This run uses the ASAP7 PDK with modified .lib files. The gates' delay, capacitance and power values were changed, so the results differ from those of the original ASAP7. The other PDK files (.lef, .gds, wire RC) are unchanged.

### src/rtl/ranging_scheduler.sv
// ranging_scheduler: round-robin scheduler for ultrasonic range sensors.
// Fires one sensor trigger at a time, times the synchronized echo pulse in
// microseconds, publishes the result with a one-cycle strobe, and keeps a
// per-sensor crash flag (echo width at or below a threshold).
//
// Ports:
//   clk             system clock
//   rst_n           synchronous active-low reset
//   enable          ranging runs while high (checked between slots only)
//   echo            raw asynchronous echo lines, one per sensor
//   crash_thresh_us crash threshold on echo width, in us
//   trigger         one-hot (or zero) trigger outputs
//   dist_us         last echo width in us, 0xFFFF on timeout
//   dist_id         sensor index that dist_us belongs to
//   dist_valid      one-cycle strobe when dist_us/dist_id update
//   timeout         high together with dist_valid when the slot timed out
//   is_crash        per-sensor crash flags, held between updates
//   any_crash       registered OR of is_crash
module ranging_scheduler #(
  parameter int NUM_SENSORS = 3,
  parameter int TRIG_CYCLES = 1000,
  parameter int CLKS_PER_US = 100,
  parameter int TIMEOUT_US  = 38000,
  parameter int HOLDOFF_US  = 60000
) (
  input  logic                           clk,
  input  logic                           rst_n,
  input  logic                           enable,
  input  logic [NUM_SENSORS-1:0]         echo,
  input  logic [15:0]                    crash_thresh_us,
  output logic [NUM_SENSORS-1:0]         trigger,
  output logic [15:0]                    dist_us,
  output logic [$clog2(NUM_SENSORS)-1:0] dist_id,
  output logic                           dist_valid,
  output logic                           timeout,
  output logic [NUM_SENSORS-1:0]         is_crash,
  output logic                           any_crash
);

  localparam int IW = $clog2(NUM_SENSORS);
  localparam int PW = (CLKS_PER_US > 1) ? $clog2(CLKS_PER_US) : 1;
  localparam int TW = (TRIG_CYCLES > 1) ? $clog2(TRIG_CYCLES) : 1;
  localparam logic [PW-1:0] PRE_MAX   = PW'(CLKS_PER_US - 1);
  localparam logic [TW-1:0] TRIG_MAX  = TW'(TRIG_CYCLES - 1);
  localparam logic [15:0]   TOUT_LAST = 16'(TIMEOUT_US - 1);
  localparam logic [15:0]   HOLD_LAST = 16'(HOLDOFF_US - 1);
  localparam logic [IW-1:0] ID_MAX    = IW'(NUM_SENSORS - 1);

  typedef enum logic [2:0] {IDLE, TRIG, WAIT_RISE, MEASURE, HOLDOFF} state_t;

  state_t                 state;
  logic [NUM_SENSORS-1:0] echo_m, echo_s;
  logic [IW-1:0]          cur_id, next_id;
  logic [TW-1:0]          tcnt;
  logic [PW-1:0]          pre, pre_nxt;
  logic [15:0]            us_cnt, us_nxt;
  logic                   armed, tick, echo_cur;

  always_comb begin
    tick     = (pre == PRE_MAX);
    echo_cur = echo_s[cur_id];
    next_id  = (cur_id == ID_MAX) ? '0 : cur_id + IW'(1);
    pre_nxt  = tick ? '0 : pre + PW'(1);
    us_nxt   = (tick && us_cnt != 16'hFFFE) ? us_cnt + 16'd1 : us_cnt;
  end

  always_ff @(posedge clk) begin
    if (!rst_n) begin
      echo_m <= '0;
      echo_s <= '0;
    end else begin
      echo_m <= echo;
      echo_s <= echo_m;
    end
  end

  always_ff @(posedge clk) begin
    if (!rst_n) begin
      state      <= IDLE;
      cur_id     <= '0;
      tcnt       <= '0;
      pre        <= '0;
      us_cnt     <= '0;
      armed      <= 1'b0;
      trigger    <= '0;
      dist_us    <= '0;
      dist_id    <= '0;
      dist_valid <= 1'b0;
      timeout    <= 1'b0;
      is_crash   <= '0;
      any_crash  <= 1'b0;
    end else begin
      dist_valid <= 1'b0;
      timeout    <= 1'b0;
      any_crash  <= |is_crash;
      case (state)
        IDLE: begin
          if (enable) begin
            state   <= TRIG;
            trigger <= NUM_SENSORS'(1) << cur_id;
            tcnt    <= '0;
          end
        end
        TRIG: begin
          if (tcnt == TRIG_MAX) begin
            trigger <= '0;
            state   <= WAIT_RISE;
            pre     <= '0;
            us_cnt  <= '0;
            armed   <= 1'b0;
          end else begin
            tcnt <= tcnt + TW'(1);
          end
        end
        WAIT_RISE: begin
          // A rise only counts after a low has been seen inside this state,
          // so an echo still high from before the trigger is ignored.
          armed <= ~echo_cur;
          if (armed && echo_cur) begin
            state <= MEASURE;
            // The cycle in which the rise is seen is already one high cycle.
            if (CLKS_PER_US == 1) begin
              pre    <= '0;
              us_cnt <= 16'd1;
            end else begin
              pre    <= PW'(1);
              us_cnt <= '0;
            end
          end else if (tick && us_cnt == TOUT_LAST) begin
            state         <= HOLDOFF;
            pre           <= '0;
            us_cnt        <= '0;
            dist_us       <= 16'hFFFF;
            dist_id       <= cur_id;
            dist_valid    <= 1'b1;
            timeout       <= 1'b1;
            is_crash[cur_id] <= 1'b0;
          end else begin
            pre    <= pre_nxt;
            us_cnt <= us_nxt;
          end
        end
        MEASURE: begin
          if (!echo_cur) begin
            state            <= HOLDOFF;
            pre              <= '0;
            us_cnt           <= '0;
            dist_us          <= us_cnt;
            dist_id          <= cur_id;
            dist_valid       <= 1'b1;
            is_crash[cur_id] <= (us_cnt <= crash_thresh_us);
          end else if (tick && us_cnt == TOUT_LAST) begin
            state            <= HOLDOFF;
            pre              <= '0;
            us_cnt           <= '0;
            dist_us          <= 16'hFFFF;
            dist_id          <= cur_id;
            dist_valid       <= 1'b1;
            timeout          <= 1'b1;
            is_crash[cur_id] <= 1'b0;
          end else begin
            pre    <= pre_nxt;
            us_cnt <= us_nxt;
          end
        end
        HOLDOFF: begin
          if (tick && us_cnt == HOLD_LAST) begin
            cur_id <= next_id;
            if (enable) begin
              state   <= TRIG;
              trigger <= NUM_SENSORS'(1) << next_id;
              tcnt    <= '0;
            end else begin
              state <= IDLE;
            end
          end else begin
            pre    <= pre_nxt;
            us_cnt <= us_nxt;
          end
        end
        default: state <= IDLE;
      endcase
    end
  end

endmodule

### config.mk
export PLATFORM = asap7
export DESIGN_NAME = ranging_scheduler
export DESIGN_NICKNAME = d
export VERILOG_FILES = /design/src/rtl/ranging_scheduler.sv
export SDC_FILE = /design/constraint.sdc
export NUM_CORES = 1
export LEC_CHECK = 0
export BUFFER_PORTS_ARGS = -buffer_cell BUFx2_ASAP7_75t_R
export CAP_MARGIN = 25
export CORE_MARGIN = 1.2
export CORE_UTILIZATION = 50
export CORNER = WC
export CTS_BUF_LIST = BUFx8_ASAP7_75t_R BUFx16f_ASAP7_75t_R
export CTS_CLUSTER_DIAMETER = 50
export CTS_CLUSTER_SIZE = 12
export DETAILED_ROUTE_END_ITERATION = 8
export PLACE_DENSITY = 0.83
export RECOVER_POWER = 50
export SLEW_MARGIN = 5
export SYNTH_ARGS = -nofsm -noshare
export SYNTH_HDL_FRONTEND = slang
export SYNTH_SLANG_ARGS = --single-unit
export TNS_END_PERCENT = 1
export WC_NLDM_LIB_FILES = /design/modified/asap7sc7p5t_AO_RVT_SS_nldm_211120.lib /design/modified/asap7sc7p5t_INVBUF_RVT_SS_nldm_220122.lib /design/modified/asap7sc7p5t_OA_RVT_SS_nldm_211120.lib /design/modified/asap7sc7p5t_SIMPLE_RVT_SS_nldm_211120.lib /design/modified/asap7sc7p5t_SEQ_RVT_SS_nldm_220123.lib
### constraint.sdc
# times in ps, capacitances in fF
create_clock -name clk -period 475 [get_ports clk]
set_input_delay 71.25 -clock clk [delete_from_list [all_inputs] [get_ports clk]]
set_output_delay 71.25 -clock clk [all_outputs]
set_load 10 [all_outputs]
### asap7_excerpts/config.mk
# From asap7/config.mk (excerpt)
# A value set with ?= is a default, which the design's own settings replace.
export DONT_USE_CELLS          = *x1p*_ASAP7* *xp*_ASAP7*
export DONT_USE_CELLS          += SDF* ICG*
export PLACE_DENSITY ?= 0.60
export MIN_ROUTING_LAYER       ?= M2
export MIN_CLK_ROUTING_LAYER   ?= M4
export MAX_ROUTING_LAYER       ?= M7
### asap7_excerpts/tech.lef
# From asap7/lef/asap7_tech_1x_201209.lef (excerpt)
LAYER M2
  TYPE ROUTING ;
  DIRECTION HORIZONTAL ;
  WIDTH 0.018 ;
  PITCH 0.045 0.036 ;
END M2
LAYER M3
  TYPE ROUTING ;
  DIRECTION VERTICAL ;
  PITCH 0.036 ;
  WIDTH 0.018 ;
END M3
LAYER M4
  TYPE ROUTING ;
  DIRECTION HORIZONTAL ;
  PITCH 0.048 ;
  WIDTH 0.024 ;
END M4
LAYER M5
  TYPE ROUTING ;
  DIRECTION VERTICAL ;
  PITCH 0.048 ;
  WIDTH 0.024 ;
END M5
LAYER M6
  TYPE ROUTING ;
  DIRECTION HORIZONTAL ;
  PITCH 0.064 ;
  WIDTH 0.032 ;
END M6
LAYER M7
  TYPE ROUTING ;
  DIRECTION VERTICAL ;
  PITCH 0.064 ;
  WIDTH 0.032 ;
  TYPE ROUTING ;
  DIRECTION VERTICAL ;
END M7
# From asap7/lef/asap7sc7p5t_28_R_1x_220121a.lef (excerpt)
SITE asap7sc7p5t
  CLASS CORE ;
  SIZE 0.054 BY 0.270 ;
END asap7sc7p5t
### asap7_excerpts/setRC.tcl
# From asap7/setRC.tcl (excerpt)
# kohm/um and fF/um, for estimates until the routed wires are extracted.
set_layer_rc -layer M2 -resistance 4.62311E-02 -capacitance 1.84542E-01
set_layer_rc -layer M3 -resistance 3.63251E-02 -capacitance 1.53955E-01
set_layer_rc -layer M4 -resistance 2.03083E-02 -capacitance 1.89434E-01
set_layer_rc -layer M5 -resistance 1.93005E-02 -capacitance 1.71593E-01
set_layer_rc -layer M6 -resistance 1.18619E-02 -capacitance 1.76146E-01
set_layer_rc -layer M7 -resistance 1.25311E-02 -capacitance 1.47030E-01
set_wire_rc -signal -resistance 3.23151E-02 -capacitance 1.73323E-01
set_wire_rc -clock -resistance 5.13971E-02 -capacitance 1.44549E-01
### asap7_excerpts/modified/cells.lib
/* modified .lib: these are not the original PDK's values */
/* Excerpt of the modified library that the flow read. It holds, for a selection of cell families,
   the type with the most instances after synthesis (run 1). It also covers part of the worst setup
   path after synthesis (run 1). Delay tables are given for some arcs of that path, cut to the rows
   and columns near its slews and loads. Of an arc's conditions, only those that set its delay on
   the path are kept. Further tables are examples, with their first few index points only. All files
   have the units and conditions of the first. Other cells, attributes and tables are omitted. */
/* /design/modified/asap7sc7p5t_AO_RVT_SS_nldm_211120.lib (modified) */
library (asap7sc7p5t_AO_RVT_SS_nldm_211120) {
  delay_model : table_lookup;
  capacitive_load_unit (1,ff);
  leakage_power_unit : "1pW";
  time_unit : "1ps";
  voltage_unit : "1V";
  nom_voltage : 0.63;
  lu_table_template (delay_template_7x7_x1) {
    variable_1 : input_net_transition;
    variable_2 : total_output_net_capacitance;
  }
  cell (AO221x1_ASAP7_75t_R) {
    area : 0.1458;
    leakage_power () {
      value : 2080.55;
    }
    pin (Y) {
      direction : output;
      function : "(A1 * A2) + (B1 * B2) + (C)";
      max_capacitance : 46.08;
      timing () {
        related_pin : "A1";
        timing_sense : positive_unate;
        timing_type : combinational;
        cell_rise (delay_template_7x7_x1) {
          index_1 ("5, 10, 20");
          index_2 ("0.72, 1.44, 2.88");
          values ( \
            "34.1446, 39.4997, 48.8271", \
            "35.4798, 40.8468, 50.1821", \
            "38.3983, 43.7581, 53.083" \
          );
        }
      }
    }
    pin (A1) {
      direction : input;
      capacitance : 0.568302;
    }
    pin (A2) {
      direction : input;
      capacitance : 0.526068;
    }
    pin (B1) {
      direction : input;
      capacitance : 0.628753;
    }
    pin (B2) {
      direction : input;
      capacitance : 0.586379;
    }
    pin (C) {
      direction : input;
      capacitance : 0.582264;
    }
  }
}
/* /design/modified/asap7sc7p5t_INVBUF_RVT_SS_nldm_220122.lib (modified) */
library (asap7sc7p5t_INVBUF_RVT_SS_nldm_211120) {
  lu_table_template (delay_template_7x7_x1) {
    variable_1 : input_net_transition;
    variable_2 : total_output_net_capacitance;
  }
  power_lut_template (power_template_7x7_x1) {
    variable_1 : input_transition_time;
    variable_2 : total_output_net_capacitance;
  }
  cell (BUFx2_ASAP7_75t_R) {
    area : 0.0729;
    leakage_power () {
      value : 2281.94;
    }
    pin (Y) {
      direction : output;
      function : "A";
      max_capacitance : 92.16;
    }
    pin (A) {
      direction : input;
      capacitance : 0.633125;
    }
  }
  cell (BUFx3_ASAP7_75t_R) {
    area : 0.08748;
    pin (Y) {
      direction : output;
      function : "A";
      max_capacitance : 92.16;
      timing () {
        related_pin : "A";
        timing_sense : positive_unate;
        timing_type : combinational;
        cell_fall (delay_template_7x7_x1) {
          index_1 ("5, 10, 20");
          index_2 ("1.44, 2.88, 5.76");
          values ( \
            "14.147, 16.0672, 19.2954", \
            "15.0662, 16.9965, 20.2115", \
            "17.1492, 19.0815, 22.3043" \
          );
        }
      }
    }
    pin (A) {
      direction : input;
      capacitance : 0.734634;
    }
  }
  cell (INVx1_ASAP7_75t_R) {
    area : 0.04374;
    leakage_power () {
      value : 1032.45;
    }
    pin (Y) {
      direction : output;
      function : "!A";
      max_capacitance : 46.08;
      timing () {
        related_pin : "A";
        timing_sense : negative_unate;
        timing_type : combinational;
        cell_rise (delay_template_7x7_x1) {
          index_1 ("5, 10, 20");
          index_2 ("0.72, 1.44, 2.88");
          values ( \
            "5.46482, 8.04282, 13.1333", \
            "6.43803, 9.03381, 14.1301", \
            "8.3655, 11.0158, 16.1236" \
          );
        }
      }
      internal_power () {
        related_pin : "A";
        rise_power (power_template_7x7_x1) {
          index_1 ("5, 10, 20");
          index_2 ("0.72, 1.44, 2.88");
          values ( \
            "0.105466, 0.107094, 0.108252", \
            "0.102451, 0.104772, 0.106136", \
            "0.0989968, 0.100601, 0.102311" \
          );
        }
      }
    }
    pin (A) {
      direction : input;
      capacitance : 0.700307;
    }
  }
}
/* /design/modified/asap7sc7p5t_OA_RVT_SS_nldm_211120.lib (modified) */
library (asap7sc7p5t_OA_RVT_SS_nldm_211120) {
  lu_table_template (delay_template_7x7_x1) {
    variable_1 : input_net_transition;
    variable_2 : total_output_net_capacitance;
  }
  cell (OA211x2_ASAP7_75t_R) {
    area : 0.11664;
    leakage_power () {
      value : 3905.81;
    }
    pin (Y) {
      direction : output;
      function : "(A1 * B * C) + (A2 * B * C)";
      max_capacitance : 92.16;
    }
    pin (A1) {
      direction : input;
      capacitance : 0.475144;
    }
    pin (A2) {
      direction : input;
      capacitance : 0.505473;
    }
    pin (B) {
      direction : input;
      capacitance : 0.383189;
    }
    pin (C) {
      direction : input;
      capacitance : 0.393914;
    }
  }
  cell (OA21x2_ASAP7_75t_R) {
    area : 0.10206;
    pin (Y) {
      direction : output;
      function : "(A1 * B) + (A2 * B)";
      max_capacitance : 92.16;
      timing () {
        related_pin : "A2";
        timing_sense : positive_unate;
        timing_type : combinational;
        cell_fall (delay_template_7x7_x1) {
          index_1 ("10, 20, 40");
          index_2 ("1.44, 2.88");
          values ( \
            "40.1373, 45.8021", \
            "43.0645, 48.7346", \
            "49.7006, 55.3423" \
          );
        }
      }
    }
    pin (A1) {
      direction : input;
      capacitance : 0.538655;
    }
    pin (A2) {
      direction : input;
      capacitance : 0.57007;
    }
    pin (B) {
      direction : input;
      capacitance : 0.558188;
    }
  }
}
/* /design/modified/asap7sc7p5t_SIMPLE_RVT_SS_nldm_211120.lib (modified) */
library (asap7sc7p5t_SIMPLE_RVT_SS_nldm_211120) {
  lu_table_template (delay_template_7x7_x1) {
    variable_1 : input_net_transition;
    variable_2 : total_output_net_capacitance;
  }
  power_lut_template (power_template_7x7_x1) {
    variable_1 : input_transition_time;
    variable_2 : total_output_net_capacitance;
  }
  cell (AND2x4_ASAP7_75t_R) {
    area : 0.1458;
    pin (Y) {
      direction : output;
      function : "(A * B)";
      max_capacitance : 184.32;
      timing () {
        related_pin : "B";
        timing_sense : positive_unate;
        timing_type : combinational;
        cell_rise (delay_template_7x7_x1) {
          index_1 ("10, 20");
          index_2 ("2.88, 5.76, 11.52");
          values ( \
            "25.5339, 30.5935, 39.558", \
            "28.5369, 33.5803, 42.553" \
          );
        }
      }
    }
    pin (A) {
      direction : input;
      capacitance : 1.41016;
    }
    pin (B) {
      direction : input;
      capacitance : 1.35401;
    }
  }
  cell (AND3x1_ASAP7_75t_R) {
    area : 0.08748;
    leakage_power () {
      value : 1975.22;
    }
    pin (Y) {
      direction : output;
      function : "(A * B * C)";
      max_capacitance : 46.08;
    }
    pin (A) {
      direction : input;
      capacitance : 0.812029;
    }
    pin (B) {
      direction : input;
      capacitance : 0.756477;
    }
    pin (C) {
      direction : input;
      capacitance : 0.755308;
    }
  }
  cell (MAJx2_ASAP7_75t_R) {
    area : 0.13122;
    leakage_power () {
      value : 4331.95;
    }
    pin (Y) {
      direction : output;
      function : "(A * B) + (A * C) + (B * C)";
      max_capacitance : 92.16;
      timing () {
        related_pin : "A";
        timing_sense : positive_unate;
        timing_type : combinational;
        cell_rise (delay_template_7x7_x1) {
          index_1 ("5, 10, 20");
          index_2 ("1.44, 2.88, 5.76");
          values ( \
            "23.4654, 27.8236, 35.3708", \
            "24.5942, 28.9403, 36.4967", \
            "26.96, 31.2966, 38.8386" \
          );
        }
      }
    }
    pin (A) {
      direction : input;
      capacitance : 0.783791;
    }
    pin (B) {
      direction : input;
      capacitance : 1.47518;
    }
    pin (C) {
      direction : input;
      capacitance : 1.2445;
    }
  }
  cell (NAND2x1_ASAP7_75t_R) {
    area : 0.08748;
    leakage_power () {
      value : 1631.84;
    }
    pin (Y) {
      direction : output;
      function : "(!A) + (!B)";
      max_capacitance : 46.08;
      timing () {
        related_pin : "A";
        timing_sense : negative_unate;
        timing_type : combinational;
        cell_rise (delay_template_7x7_x1) {
          index_1 ("5, 10, 20");
          index_2 ("0.72, 1.44, 2.88");
          values ( \
            "11.775, 15.5087, 22.8188", \
            "13.0684, 16.8342, 24.1746", \
            "15.8513, 19.5942, 26.9349" \
          );
        }
      }
    }
    pin (A) {
      direction : input;
      capacitance : 1.14687;
    }
    pin (B) {
      direction : input;
      capacitance : 1.14631;
    }
  }
  cell (NOR2x1_ASAP7_75t_R) {
    area : 0.08748;
    leakage_power () {
      value : 2637.43;
    }
    pin (Y) {
      direction : output;
      function : "(!A * !B)";
      max_capacitance : 46.08;
      timing () {
        related_pin : "A";
        timing_sense : negative_unate;
        timing_type : combinational;
        cell_rise (delay_template_7x7_x1) {
          index_1 ("5, 10");
          index_2 ("0.72, 1.44, 2.88");
          values ( \
            "10.4585, 13.9461, 20.8451", \
            "11.6826, 15.196, 22.1234" \
          );
        }
      }
    }
    pin (A) {
      direction : input;
      capacitance : 1.24107;
    }
    pin (B) {
      direction : input;
      capacitance : 1.26146;
    }
  }
  cell (OR3x1_ASAP7_75t_R) {
    area : 0.08748;
    leakage_power () {
      value : 1526.21;
    }
    pin (Y) {
      direction : output;
      function : "(A) + (B) + (C)";
      max_capacitance : 46.08;
      internal_power () {
        related_pin : "C";
        rise_power (power_template_7x7_x1) {
          index_1 ("5, 10");
          index_2 ("0.72, 1.44");
          values ( \
            "0.0732356, 0.0758624", \
            "0.0717718, 0.0743994" \
          );
        }
      }
    }
    pin (A) {
      direction : input;
      capacitance : 0.549179;
    }
    pin (B) {
      direction : input;
      capacitance : 0.510903;
    }
    pin (C) {
      direction : input;
      capacitance : 0.511424;
    }
  }
  cell (OR4x1_ASAP7_75t_R) {
    area : 0.10206;
    pin (Y) {
      direction : output;
      function : "(A) + (B) + (C) + (D)";
      max_capacitance : 46.08;
      timing () {
        related_pin : "B";
        timing_sense : positive_unate;
        timing_type : combinational;
        cell_fall (delay_template_7x7_x1) {
          index_1 ("20, 40, 80");
          index_2 ("1.44, 2.88");
          values ( \
            "41.2964, 47.9549", \
            "43.9285, 50.603", \
            "49.1808, 55.9256" \
          );
        }
      }
    }
    pin (A) {
      direction : input;
      capacitance : 0.553988;
    }
    pin (B) {
      direction : input;
      capacitance : 0.50988;
    }
    pin (C) {
      direction : input;
      capacitance : 0.505853;
    }
    pin (D) {
      direction : input;
      capacitance : 0.524946;
    }
  }
  cell (XOR2x2_ASAP7_75t_R) {
    area : 0.16038;
    leakage_power () {
      value : 6056.42;
    }
    pin (Y) {
      direction : output;
      function : "(A * !B) + (!A * B)";
      max_capacitance : 92.16;
      timing () {
        related_pin : "B";
        timing_sense : negative_unate;
        timing_type : combinational;
        when : "A";
        cell_rise (delay_template_7x7_x1) {
          index_1 ("10, 20, 40");
          index_2 ("1.44, 2.88, 5.76");
          values ( \
            "41.7999, 46.8215, 55.4809", \
            "44.765, 49.7908, 58.4426", \
            "50.344, 55.3559, 64.0221" \
          );
        }
      }
    }
    pin (A) {
      direction : input;
      capacitance : 0.923508;
    }
    pin (B) {
      direction : input;
      capacitance : 0.98226;
    }
  }
}
/* /design/modified/asap7sc7p5t_SEQ_RVT_SS_nldm_220123.lib (modified) */
library (asap7sc7p5t_SEQ_RVT_SS_nldm_220123) {
  lu_table_template (delay_template_7x7) {
    variable_1 : input_net_transition;
    variable_2 : total_output_net_capacitance;
  }
  power_lut_template (passive_power_template_7x1) {
    variable_1 : input_transition_time;
  }
  cell (DFFHQNx1_ASAP7_75t_R) {
    area : 0.2916;
    leakage_power () {
      value : 6107.59;
    }
    pin (QN) {
      direction : output;
      function : "IQN";
      max_capacitance : 46.08;
      timing () {
        related_pin : "CLK";
        timing_sense : non_unate;
        timing_type : rising_edge;
        cell_fall (delay_template_7x7) {
          index_1 ("5, 10");
          index_2 ("1.44, 2.88, 5.76");
          values ( \
            "64.8913, 75.8767, 91.87", \
            "66.4105, 77.4069, 93.4046" \
          );
        }
      }
    }
    pin (CLK) {
      direction : input;
      capacitance : 0.562764;
      internal_power () {
        when : "(!D * !QN)";
        fall_power (passive_power_template_7x1) {
          index_1 ("5, 10, 20");
          values ( \
            "0.528023, 0.525563, 0.520769" \
          );
        }
      }
    }
    pin (D) {
      direction : input;
      capacitance : 0.661155;
    }
    ff (IQN,IQNN) {
      clocked_on : "CLK";
      next_state : "!D";
    }
  }
}
# results with the modified .lib
# Yosys cells after proc, flatten, opt, wreduce, memory -nomap -nowiden
# Index checks and enable logic that the tools add are counted.
totals:
  regBits: 72
  in_bits: 22
  output_inout_bits: 27
  wordCells: 119
classes:
  n_addsub: 4
  order_cmp: 3
  eq_ne: 17
  shift: 2
  n_mux: 57
  bitwise_logic: 3
  reduce_logical: 18
ops:
  columns: ["cell", "count"]
  rows:
  - ["2-to-1 mux 16 bit", 9]
  - ["case mux 16 bit (4 select lines)", 1]
  - ["2-to-1 mux 7 bit", 6]
  - ["2-to-1 mux 3 bit", 13]
  - ["equality test 16 bit (second input constant)", 2]
  - ["case mux 16 bit (2 select lines)", 1]
  - ["2-to-1 mux 10 bit", 3]
  - ["case mux 10 bit (3 select lines)", 1]
  - ["case mux 7 bit (4 select lines)", 1]
  - ["adder 16 x 1 -> 16 bit (second input constant)", 1]
  - ["<= comparator 16 bit", 1]
  - ["!= test 16 bit (second input constant)", 1]
  - ["case mux 3 bit (5 select lines)", 1]
  - ["!= test 2 bit (second input constant)", 7]
  - ["adder 10 x 1 -> 10 bit (second input constant)", 1]
  - ["equality test 10 bit (second input constant)", 1]
  - ["case mux 3 bit (3 select lines)", 1]
  - ["AND reduction 3 bit", 3]
  - ["2-to-1 mux 1 bit", 8]
  - ["2-to-1 mux 2 bit", 4]
  - ["adder 7 x 1 -> 7 bit (second input constant)", 1]
  - ["equality test 7 bit (second input constant)", 1]
  - ["equality test 3 x 2 -> 1 bit (second input constant)", 2]
  - ["case mux 1 bit (2 select lines)", 3]
  - ["23 further kinds", 31]

# Depth between registers and ports, before layout
# Gate-level depths: netlist (run 1).
logic_depth:
  word_depth: 9
  depth_mapped: 10
  ltp_nobuf: 7

# Least setup slack after synthesis (run 1)
# Ideal clock, no wire load.
synth_path:
  kind: "reg2reg"
  startpoint: "reg pre[0]"
  endpoint: "reg tcnt[7]"
  setup_time_ps: 22.9
  arrival_time_ps: 412.3
  required_time_ps: 452.1
  setup_slack_ps: 39.7
  path_stages_with_launch: 9
  n_path_buf: 1
  synth_period_minus_slack_ps: 435.3
  path_cell_list: "DFFHQNx1 > OR4x1 > OR5x1 > OR4x2 > OA21x2 > BUFx3 > OR5x1 > XOR2x2 > AND2x4"
synth_via:
  elab_chain_cells: 4
synth_lines:
  columns: ["item", "line", "text"]
  rows:
  - ["from (decl)", "55", "logic [PW-1:0] pre, pre_nxt;"]
  - ["from (signal assigned)", "139", "pre <= pre_nxt;"]
  - ["from (signal assigned)", "162", "pre <= pre_nxt;"]
  - ["from (signal assigned)", "177", "pre <= pre_nxt;"]
  - ["equality test 7 bit", "60", "tick = (pre == PRE_MAX);"]
  - ["logical AND 1 bit", "167", "if (tick && us_cnt == HOLD_LAST) begin"]
  - ["!= test 2 bit (no line)", null, null]
  - ["AND reduction 3 bit (no line)", null, null]
  - ["to (signal assigned)", "112", "tcnt <= tcnt + TW'(1);"]
  - ["to (decl)", "54", "logic [TW-1:0] tcnt;"]
# No other way between the ends.
# A chain may end at the register's enable or synchronous reset.

# Worst setup path in the final report (run 1)
layout_path:
  startpoint: "reg pre[5]"
  endpoint: "reg us_cnt[5]"
layout_via:
  elab_chain_cells: 6
  word_cells_on_any_way: 12
  cone_classes: "eq/ne: 2; mux: 6; reduce/logical: 4"
layout_lines:
  columns: ["item", "line", "text"]
  rows:
  - ["equality test 7 bit (*)", "60", null]
  - ["logical AND 1 bit", "64", "us_nxt = (tick && us_cnt != 16'hFFFE) ? us_cnt + 16'd1 : us_cnt;"]
  - ["2-to-1 mux 16 bit", "64", null]
  - ["2-to-1 mux 16 bit", "129, 152", null]
  - ["2-to-1 mux 16 bit, on equally long branches", "144, 119", null]
  - ["case mux 16 bit (4 select lines)", "96", "case (state)"]
  - ["to (signal assigned)", "140", "us_cnt <= us_nxt;"]
  - ["to (signal assigned)", "163", "us_cnt <= us_nxt;"]
  - ["to (signal assigned)", "178", "us_cnt <= us_nxt;"]
  - ["to (decl)", "56", "logic [15:0] us_cnt, us_nxt;"]
# Mark *: on every way between the ends. The rest lies on a longest branch, timed or not. The select of a mux whose other input is x is not followed.

# Use of the excerpt's cells after synthesis (run 1)
synth_cells_by_type:
  columns: ["cell", "count", "area_um2"]
  rows:
  - ["DFFHQNx1", 72, 20.995]
  - ["INVx1", 68, 2.974]
  - ["OR3x1", 34, 2.974]
  - ["NAND2x1", 26, 2.274]
  - ["AND3x1", 23, 2.012]
  - ["OA211x2", 19, 2.216]
  - ["BUFx2", 18, 1.312]
  - ["AO221x1", 16, 2.333]
  - ["OA21x2", 16, 1.633]
  - ["OR4x1", 16, 1.633]
  - ["XOR2x2", 13, 2.085]
  - ["NOR2x1", 11, 0.962]
  - ["BUFx3", 5, 0.437]
  - ["MAJx2", 4, 0.525]
  - ["AND2x4", 3, 0.437]
  - ["types not in the excerpt (20)", 112, 12.276]
  - ["total", 456, 57.081]

# Cell delays on the worst setup path before layout (run 1)
# Ideal clock, no wire load.
synth_launch:
  kind: "reg2reg"
  launch_clk_at_ps: 0.0
synth_path_arcs:
  columns: ["cell", "arc", "edge_in_out", "in_slew_ps", "fanout", "load_fF", "cell_delay_ps"]
  rows:
  - ["DFFHQNx1", "CLK -> QN", "rise -> fall", 0.0, 6, 3.96, 80.3]
  - ["OR4x1", "B -> Y", "fall -> fall", 54.6, 3, 2.15, 49.1]
  - ["OR5x1", "D -> Y", "fall -> fall", 24.7, 2, 1.04, 50.5]
  - ["OR4x2", "A -> Y", "fall -> fall", 19.9, 5, 4.68, 53.3]
  - ["OA21x2", "A2 -> Y", "fall -> fall", 29.9, 1, 0.73, 43.6]
  - ["BUFx3", "A -> Y", "fall -> fall", 15.5, 10, 5.06, 20.6]
  - ["OR5x1", "C -> Y", "fall -> fall", 13.8, 1, 0.97, 47.2]
  - ["XOR2x2", "B -> Y", "fall -> rise", 19.2, 1, 1.35, 44.2]
  - ["AND2x4", "B -> Y", "rise -> rise", 16.3, 1, 0.66, 23.5]
synth_capture:
  arrival_time_ps: 412.3
  required_time_ps: 452.1
  setup_slack_ps: 39.7

# results with the modified .lib
==> results of run 1 <==
-- flip-flops by register name, summed over array words and instances (netlist names) --
| name | count |
|---|---|
| dist_us | 16 |
| any_crash | 1 |
| dist_id | 2 |
| cur_id | 2 |
| pre | 7 |
| trigger | 3 |
| tcnt | 10 |
| us_cnt | 16 |
| state | 3 |
| dist_valid | 1 |
| echo_m | 3 |
| timeout | 1 |
| echo_s | 3 |
| is_crash | 3 |
| armed | 1 |
-- worst paths after layout --
kind                                 from  cells after the start        end
worst min-delay path              echo[0]                      2  echo_m[0]
worst max register to register     pre[5]                      8  us_cnt[5]
worst min register to register  echo_m[2]                      1  echo_s[2]
worst max-delay path               pre[5]                      8  us_cnt[5]
-- cells in the mapped netlist (all sizes together) --
master,count
OA211,19
XOR2,13
OR3,34
OAI22,1
NOR3,2
INV,68
OR4,17
OR5,10
AO33,1
AND4,8
OAI21,15
DFFHQN,72
AO32,3
MAJ,4
AND3,25
XNOR2,8
OA21,16
AO221,16
AO21,16
BUF,23
AND2,20
OA22,1
NOR2,12
AOI211,3
AOI21,4
NAND3,1
NAND2,26
OR2,16
AND5,2
-- routing by layer --
metal | share of wire | vias up
M7 | 0 | -
M6 | 0.0018 | 0
M5 | 0.045 | 3
M4 | 0.13 | 46
M3 | 0.47 | 316
M2 | 0.35 | 2225
M1 | - | 1714
-- stage by stage --
stage          std cells  utilization  hold WS [ps]  worst slack [ps]  cell area, um2
3_3_place_gp         584        0.562          60.2              44.7            63.0
5_1_grt              600        0.583          47.1              17.9            65.3
2_1_floorplan        456            -          59.8              39.7            57.1
6_report             600        0.583          48.4              27.8            65.3
4_1_cts              600        0.584          47.4              44.0            65.4
3_5_place_dp         584        0.562          60.4              39.5            63.0
-- area by class of cell --
cell class              instances  area [um2]
repair buffers                 73        5.35
flip-flops and latches         72        21.0
well taps                      78        2.27
clock inverters                 5       0.365
clock buffers                  11        2.07
multi-input cells             293        31.3
fillers                       532        46.7
inverters                      68        2.97
-- logic make-up (layout without fill, tap and decap cells) --
family,after synthesis,after routing,share of synthesized area
simple gates,173,173,0.286
compound gates,95,95,0.195
buf+inv,91,157,0.0828
flops,72,72,0.368
xor+xnor,21,21,0.0590
fa+ha+maj,4,4,0.00920
-- power groups by stage --
stage / Combinational (W) / Clock (W) / Sequential (W)
3_3_place_gp: 0.000104 / 0 / 0.000190
5_1_grt: 0.000110 / 0.000131 / 0.000186
4_1_cts: 0.000105 / 0.000127 / 0.000186
3_5_place_dp: 0.000105 / 0 / 0.000190
6_report: 0.000106 / 0.000126 / 0.000186
2_1_floorplan: 0.0000917 / 0 / 0.000191
-- worst register-to-register path: cells and delay by family, from the launching register on --
family / cells / stage delay, ps
AOI/OAI and AO/OA: 2 / 81
DFF: 1 / 74
buffers and inverters: 1 / 33
and+or+nand+nor: 5 / 253
==> impl_metrics.toml, run 1 <==
[outcome]
status = "finished, final reports clean"

[placement]
globalplace.congestion = 0.609
port_buffers = 48
hpwl_um = 845

[synthesis]
synth_top_cell_by_area = "DFFHQNx1"
synth_area_per_cell_um2 = 0.125
synth_warnings = 1
syn_area_um2 = 57.1
yosysUniqueCellTypes = 35
yosysSeqAreaShare = 0.368
synth_area_leaders = "DFFHQNx1 (37%), INVx1 (5.2%), OR3x1 (5.2%), AO221x1 (4.1%), NAND2x1 (4.0%)"
syn_nets = 478
netlist_instances = 456
synth_seq_cells = 72
yosysTopAreaCellShare = 0.368

[die]
fp.coreArea_um2 = 112
die_y_um = 13.1
die_area_um2 = 171
start_util = 0.510
num_io_pins = 49
die_w_um = 13.1
rows = 39

[critical_path]
cp_top_family = "simple AND/OR/NAND/NOR gates"
arrival_ps = 484
path_max_fanout = 9
crit_required_ps = 512
cpPeakStageDelay_ps = 74
critPathCaptureType = "flop"
cp_num_buf_inv = 1
crit_chain = "OR4x1 -> OR5x1 -> OR4x2 -> NOR2x1 -> OR3x1 -> BUFx3 -> OAI21x1 -> OA211x2"
reg2reg_slack_ps = 28
cp_slowest_cell = "DFFHQNx1"
cp-start-kind = "flop"
path_class = "flop to flop"

[sta]
setup_viol = 0
rsz0062_at_grt = "no"
slew_violations = 0
min_period_ps = 447
fmax_mhz = 2240
fin_crit_sh = 0.942
slew_headroom = 0.460
worstMarginPinSlew_ps = 173
finalHoldViolCount = 0
tns_ps = 0
fin_skew_ps = 3.28

[detailed_routing]
viasPerCell = 7.17
drt_iter0_markers = 124
wl_per_cell_um = 1.86
via_count = 4304
wl_m4_um = 147
wl_m3_um = 521
drc = 0
postRouteAntennaNets = 0
wl_m2_um = 391
firstDrtPassIters = 4
routed_wirelength_um = 1110

[min_path]
hold_class = "primary input to flop"

[cts]
clk_path_buf_depth = 2
cts_num_sinks = 72
root_buffer = "BUFx8"
clk_pin_slew_ps = 15
cts_buffers = 9
cts_max_level = 3
cts_resized = 0
cts_setup_buffers = 0
clock_latency_ps = 44
ctsHoldBuffers = 0
cts_tree = "built"

[global_routing]
use_m4 = 0.0219
gr-usage-m2 = 0.185
grt_max_degree = 27
busiest_layer = "M2"
gr-total-overflow = 0
grt_pass1_vias = 3955
gr-usage-all-layers = 0.0811
grt_pass1_wl_um = 1800
globalRoutem3Util = 0.157

[pwr]
swShare = 0.315
clkPwrFrac = 0.301
intPower_w = 0.000284
power.total_w = 0.000417
irDropWorstVdd_uv = 3910
p_per_area_nw_per_um2 = 6380
p_sw_w = 0.000132
seqPwrFrac = 0.445
pwr-share-comb = 0.253
leakagePower_nw = 1350

[layout]
final_common_cell = "DFFHQNx1"
nets = 539
antenna_cells_inserted = 0
final_cell_mix = "DFFHQNx1 (72), BUFx2 (71), INVx1 (68), OR3x1 (34), NAND2x1 (26)"
final_layout_size_suffix_gt1_frac = 0.366
syn2layout_area_growth_pct = 14.5

[flow_run]
drv_cap = 0
(Power assumes the default switching activity.)
==> inputs of run 2 (changes only) <==
- BUFFER_PORTS_ARGS: -buffer_cell BUFx2_ASAP7_75t_R -> -buffer_cell BUFx4_ASAP7_75t_R
# results with the modified .lib
==> run 2 against run 1 <==
Against the previous run:
- wire length is 2.2% higher
- sequential power hardly changed
- maximum frequency up 0.63%
- critical path depth is the same
- register-to-register slack gained 3 ps
- clock power is 14% higher
- setup slack gained 2.8 ps
- total power increased by 4.4%
- flip-flop and latch count unchanged
- utilization increased by 0.82 points
- worst hold slack improved by 5.6 ps
- highest routed layer is now M5
==> impl_metrics.toml, run 2 (synthesis results as in run 1) <==
[sta]
min_period_ps = 444
fin_skew_ps = 4.11
worst_hold_slack_ps = 54.0
fmax_mhz = 2250
layout_setup_ws_ps = 30.5
fin_crit_sh = 0.936
finalHoldViolCount = 0
rsz0062_at_grt = "no"
setup_viol = 0
slew_violations = 0
worstMarginPinSlew_ps = 178
tns_ps = 0
slew_headroom = 0.445

[cts]
cts_max_level = 3
ctsHoldBuffers = 0
cts_buffers = 9
root_buffer = "BUFx8"
clk_path_buf_depth = 2
cts_setup_buffers = 0
cts_num_sinks = 72
cts_tree = "built"
clock_latency_ps = 45
cts_resized = 0
clk_pin_slew_ps = 17

[placement]
place_ws_ps = 41.4
globalplace.congestion = 0.611
port_buffers = 48
dpl_cell_area_um2 = 64.3
hpwl_um = 853

[pwr]
swShare = 0.309
p_per_area_nw_per_um2 = 6570
intPower_w = 0.000300
clkPwrFrac = 0.330
irDropWorstVdd_uv = 4200
p_sw_w = 0.000134
leakagePower_nw = 1370
pwr-share-comb = 0.245
seqPwrFrac = 0.426

[critical_path]
rr_startpoint = "pre[5]"
critPathCaptureType = "flop"
path_max_fanout = 13
arrival_ps = 480
critPathLaunch = "pre[5]"
reg2reg_slack_ps = 31
cp-start-kind = "flop"
path_class = "flop to flop"
reg2reg_depth = 8
crit_required_ps = 511
rr_endpoint = "us_cnt[5]"
cp-endpoint = "us_cnt[5]"

[detailed_routing]
postRouteAntennaNets = 0
firstDrtPassIters = 5
routed_wirelength_um = 1140
drc = 0
wl_per_cell_um = 1.90
viasPerCell = 7.32
drt_iter0_markers = 88
via_count = 4382

[layout]
final_layout_size_suffix_gt1_frac = 0.365
antenna_cells_inserted = 0
largest_registers = "dist_us (16), us_cnt (16), tcnt (10)"
nets = 538
n_fill_cell = 541
syn2layout_area_growth_pct = 16.1
final_common_cell = "DFFHQNx1"
fin_util = 0.591
fin_area_um2 = 66.3
final_cell_mix = "DFFHQNx1 (72), INVx1 (68), BUFx2 (52), OR3x1 (34), NAND2x1 (26)"

[global_routing]
grt_pass1_vias = 4072
grt_max_degree = 27
gr-total-overflow = 0
gr-usage-all-layers = 0.0817
grt_pass1_wl_um = 1830

[die]
die_y_um = 13.1
num_io_pins = 49
die_area_um2 = 171
die_w_um = 13.1
fp.coreArea_um2 = 112
start_util = 0.510
rows = 39

[outcome]
status = "finished, final reports clean"

[min_path]
hold_class = "primary input to flop"

[flow_run]
drv_cap = 0
## run 2: cell types whose count changed in the layout (fill, tap and decap cells not counted), sizes merged
cell  previous run  this run
INV             73        72
## run 2: cell type report
type / count / area [um2] / share of cell area
Clock buffer: 12 / 2.54 / 0.0383
Clock inverter: 4 / 0.335 / 0.00506
Inverter: 68 / 2.97 / 0.0449
Multi-Input combinational cell: 293 / 31.3 / 0.472
Sequential cell: 72 / 21.0 / 0.317
Tap cell: 78 / 2.27 / 0.0343
Timing Repair Buffer: 72 / 5.83 / 0.0880
## run 2: worst min path at each step
stage,startpoint,to,slack [ps],depth (start not counted)
after detailed placement,echo_m[0],echo_s[0],61,1
after global placement,echo_m[1],echo_s[1],60,1
after floorplan,echo_m[0],echo_s[0],60,1
after global routing,echo[1],echo_m[1],52,2
after CTS,echo[1],echo_m[1],54,2
final,echo[1],echo_m[1],54,2
## run 2: layer usage
metal / routed length, um / part of all wire / global-route usage
M5: 40 / 0.035 / 0.0253
M4: 123 / 0.11 / 0.0224
M3: 562 / 0.49 / 0.168
M2: 411 / 0.36 / 0.181
M6: 0 / 0 / 0
M7: 0 / 0 / 0
## run 2: per-stage QoR
step | std cells | total power (W)
CTS | 599 | 0.000437
finish | 599 | 0.000435
detailed placement | 583 | 0.000296
global route | 599 | 0.000445
floorplan | 456 | 0.000283
global placement | 583 | 0.000296
## run 2: worst max-delay path, cell delays in order (launching register included)
cell and delay (ps):
DFFHQNx1 75, OR4x1 51, OR5x1 51, OR4x2 51
NOR2x1 47, OR3x1 36, BUFx2 39, OAI21x1 21
OA211x2 63
## run 2: power by group through the flow
stage | logic (W) | registers [W] | clock network, W
finish | 0.000107 | 0.000185 | 0.000144
global route | 0.000111 | 0.000186 | 0.000148
CTS | 0.000107 | 0.000186 | 0.000144
detailed placement | 0.000107 | 0.000190 | 0
global placement | 0.000106 | 0.000189 | 0
floorplan | 0.0000917 | 0.000191 | 0
==> inputs of run 3 (changes only) <==
- CORE_UTILIZATION: 50 -> 45
- PLACE_DENSITY: 0.83 -> 0.78
# results with the modified .lib
==> run 3 against run 2 <==
Against the previous run:
- register-to-register slack improved by 9.9 ps
- utilization decreased by 5.5 points
- cell count increased by 1.2%
- setup slack improved by 9.9 ps
- critical path depth unchanged
- combinational power about the same
- clock power decreased by 8%
- sequential power about the same
- die area increased by 9.0%
- worst hold slack improved by 0.49 ps
- largest power group unchanged
- highest routed layer unchanged
==> impl_metrics.toml, run 3 (synthesis results as in run 1) <==
[layout]
antenna_cells_inserted = 0
n_fill_cell = 608
syn2layout_area_growth_pct = 16.3
final_common_cell = "DFFHQNx1"
final_cell_mix = "DFFHQNx1 (72), INVx1 (69), BUFx2 (55), OR3x1 (34), NAND2x1 (26)"
largest_registers = "dist_us (16), us_cnt (16), tcnt (10)"
final_cells = 606
nets = 541
fin_area_um2 = 66.4
final_layout_size_suffix_gt1_frac = 0.366

[global_routing]
gr-usage-all-layers = 0.0728
gr-total-overflow = 0
grt_max_degree = 27
busiest_layer = "M2"
grt_pass1_wl_um = 1770
use_m4 = 0.0154
globalRoutem3Util = 0.154
grt_pass1_vias = 4029
gr-usage-m2 = 0.158

[critical_path]
path_class = "flop to flop"
crit_required_ps = 513
reg2reg_depth = 8
critPathCaptureType = "flop"
critPathLaunch = "pre[5]"
cp-start-kind = "flop"
cp-endpoint = "us_cnt[5]"
path_max_fanout = 13
reg2reg_slack_ps = 40
rr_startpoint = "pre[5]"
arrival_ps = 472
rr_endpoint = "us_cnt[5]"

[die]
rows = 41
start_util = 0.461
fp.coreArea_um2 = 124
die_y_um = 13.7
die_area_um2 = 187
die_w_um = 13.7
num_io_pins = 49

[placement]
port_buffers = 48
hpwl_um = 824
globalplace.congestion = 0.579
dp.cells = 590
dpl_cell_area_um2 = 64.6

[sta]
finalHoldViolCount = 0
slew_headroom = 0.432
fin_skew_ps = 3.42
setup_viol = 0
min_period_ps = 435
worstMarginPinSlew_ps = 182
slew_violations = 0
tns_ps = 0
fin_crit_sh = 0.915
fmax_mhz = 2300
rsz0062_at_grt = "no"

[pwr]
leakagePower_nw = 1370
p_per_area_nw_per_um2 = 6400
irDropWorstVdd_uv = 3160

[cts]
cts_resized = 0
clk_path_buf_depth = 2
cts_buffers = 9
root_buffer = "BUFx8"
clk_pin_slew_ps = 16
cts_num_sinks = 72
clock_latency_ps = 44
cts_max_level = 3
cts_tree = "built"
ctsHoldBuffers = 0
cts_setup_buffers = 0

[min_path]
hold_class = "primary input to flop"

[detailed_routing]
routed_wirelength_um = 1100
drt_iter0_markers = 136
viasPerCell = 6.95
via_count = 4210
postRouteAntennaNets = 0
drc = 0
firstDrtPassIters = 3
wl_per_cell_um = 1.81

[flow_run]
drv_cap = 0

[outcome]
status = "finished, final reports clean"
==> run 3: worst min-delay path by stage <==
stage,cells after the start,from,endpoint,slack [ps]
after global routing,2,echo[2],echo_m[2],52
after CTS,2,echo[1],echo_m[1],54
after global placement,1,echo_m[0],echo_s[0],60
final,2,echo[1],echo_m[1],55
after detailed placement,1,echo_m[0],echo_s[0],60
after floorplan,1,echo_m[0],echo_s[0],60
==> run 3: layer usage <==
layer,routed length [um],share of wire,up-vias
M6,0,0,0
M2,422,0.39,2224
M3,542,0.49,226
M1,-,-,1718
M7,0,0,-
M4,88,0.080,42
M5,41,0.037,0
==> run 3: power breakdown <==
part,internal (W),switching (W)
Sequential,0.000180,0.00000480
Combinational,0.0000425,0.0000625
Clock,0.0000710,0.0000621
Total,0.000294,0.000129
==> run 3: per-stage QoR <==
stage	hold WS (ps)	total power [W]	setup WS, ps	util
CTS	54.3	0.000427	41.1	0.543
global placement	60.1	0.000295	42.6	0.522
global route	52.5	0.000436	29.7	0.536
finish	54.5	0.000425	40.5	0.536
detailed placement	60.4	0.000296	38.4	0.522
floorplan	59.8	0.000283	39.7	-
==> run 3: final cells by class <==
cell class | instances | area (um2) | share of cell area
flip-flops and latches | 72 | 21.0 | 0.316
repair buffers | 75 | 6.05 | 0.0912
multi-input cells | 293 | 31.3 | 0.472
well taps | 82 | 2.39 | 0.0360
inverters | 68 | 2.97 | 0.0448
clock buffers | 12 | 2.39 | 0.0360
clock inverters | 4 | 0.262 | 0.00395
==> run 3: worst max-delay path, cell delays in order, from the launching register on <==
cell      delay (ps)
DFFHQNx1          76
OR4x1             50
OR5x1             52
OR4x2             53
NOR2x1            45
OR3x1             30
BUFx2             36
OAI21x1           21
OA211x2           63
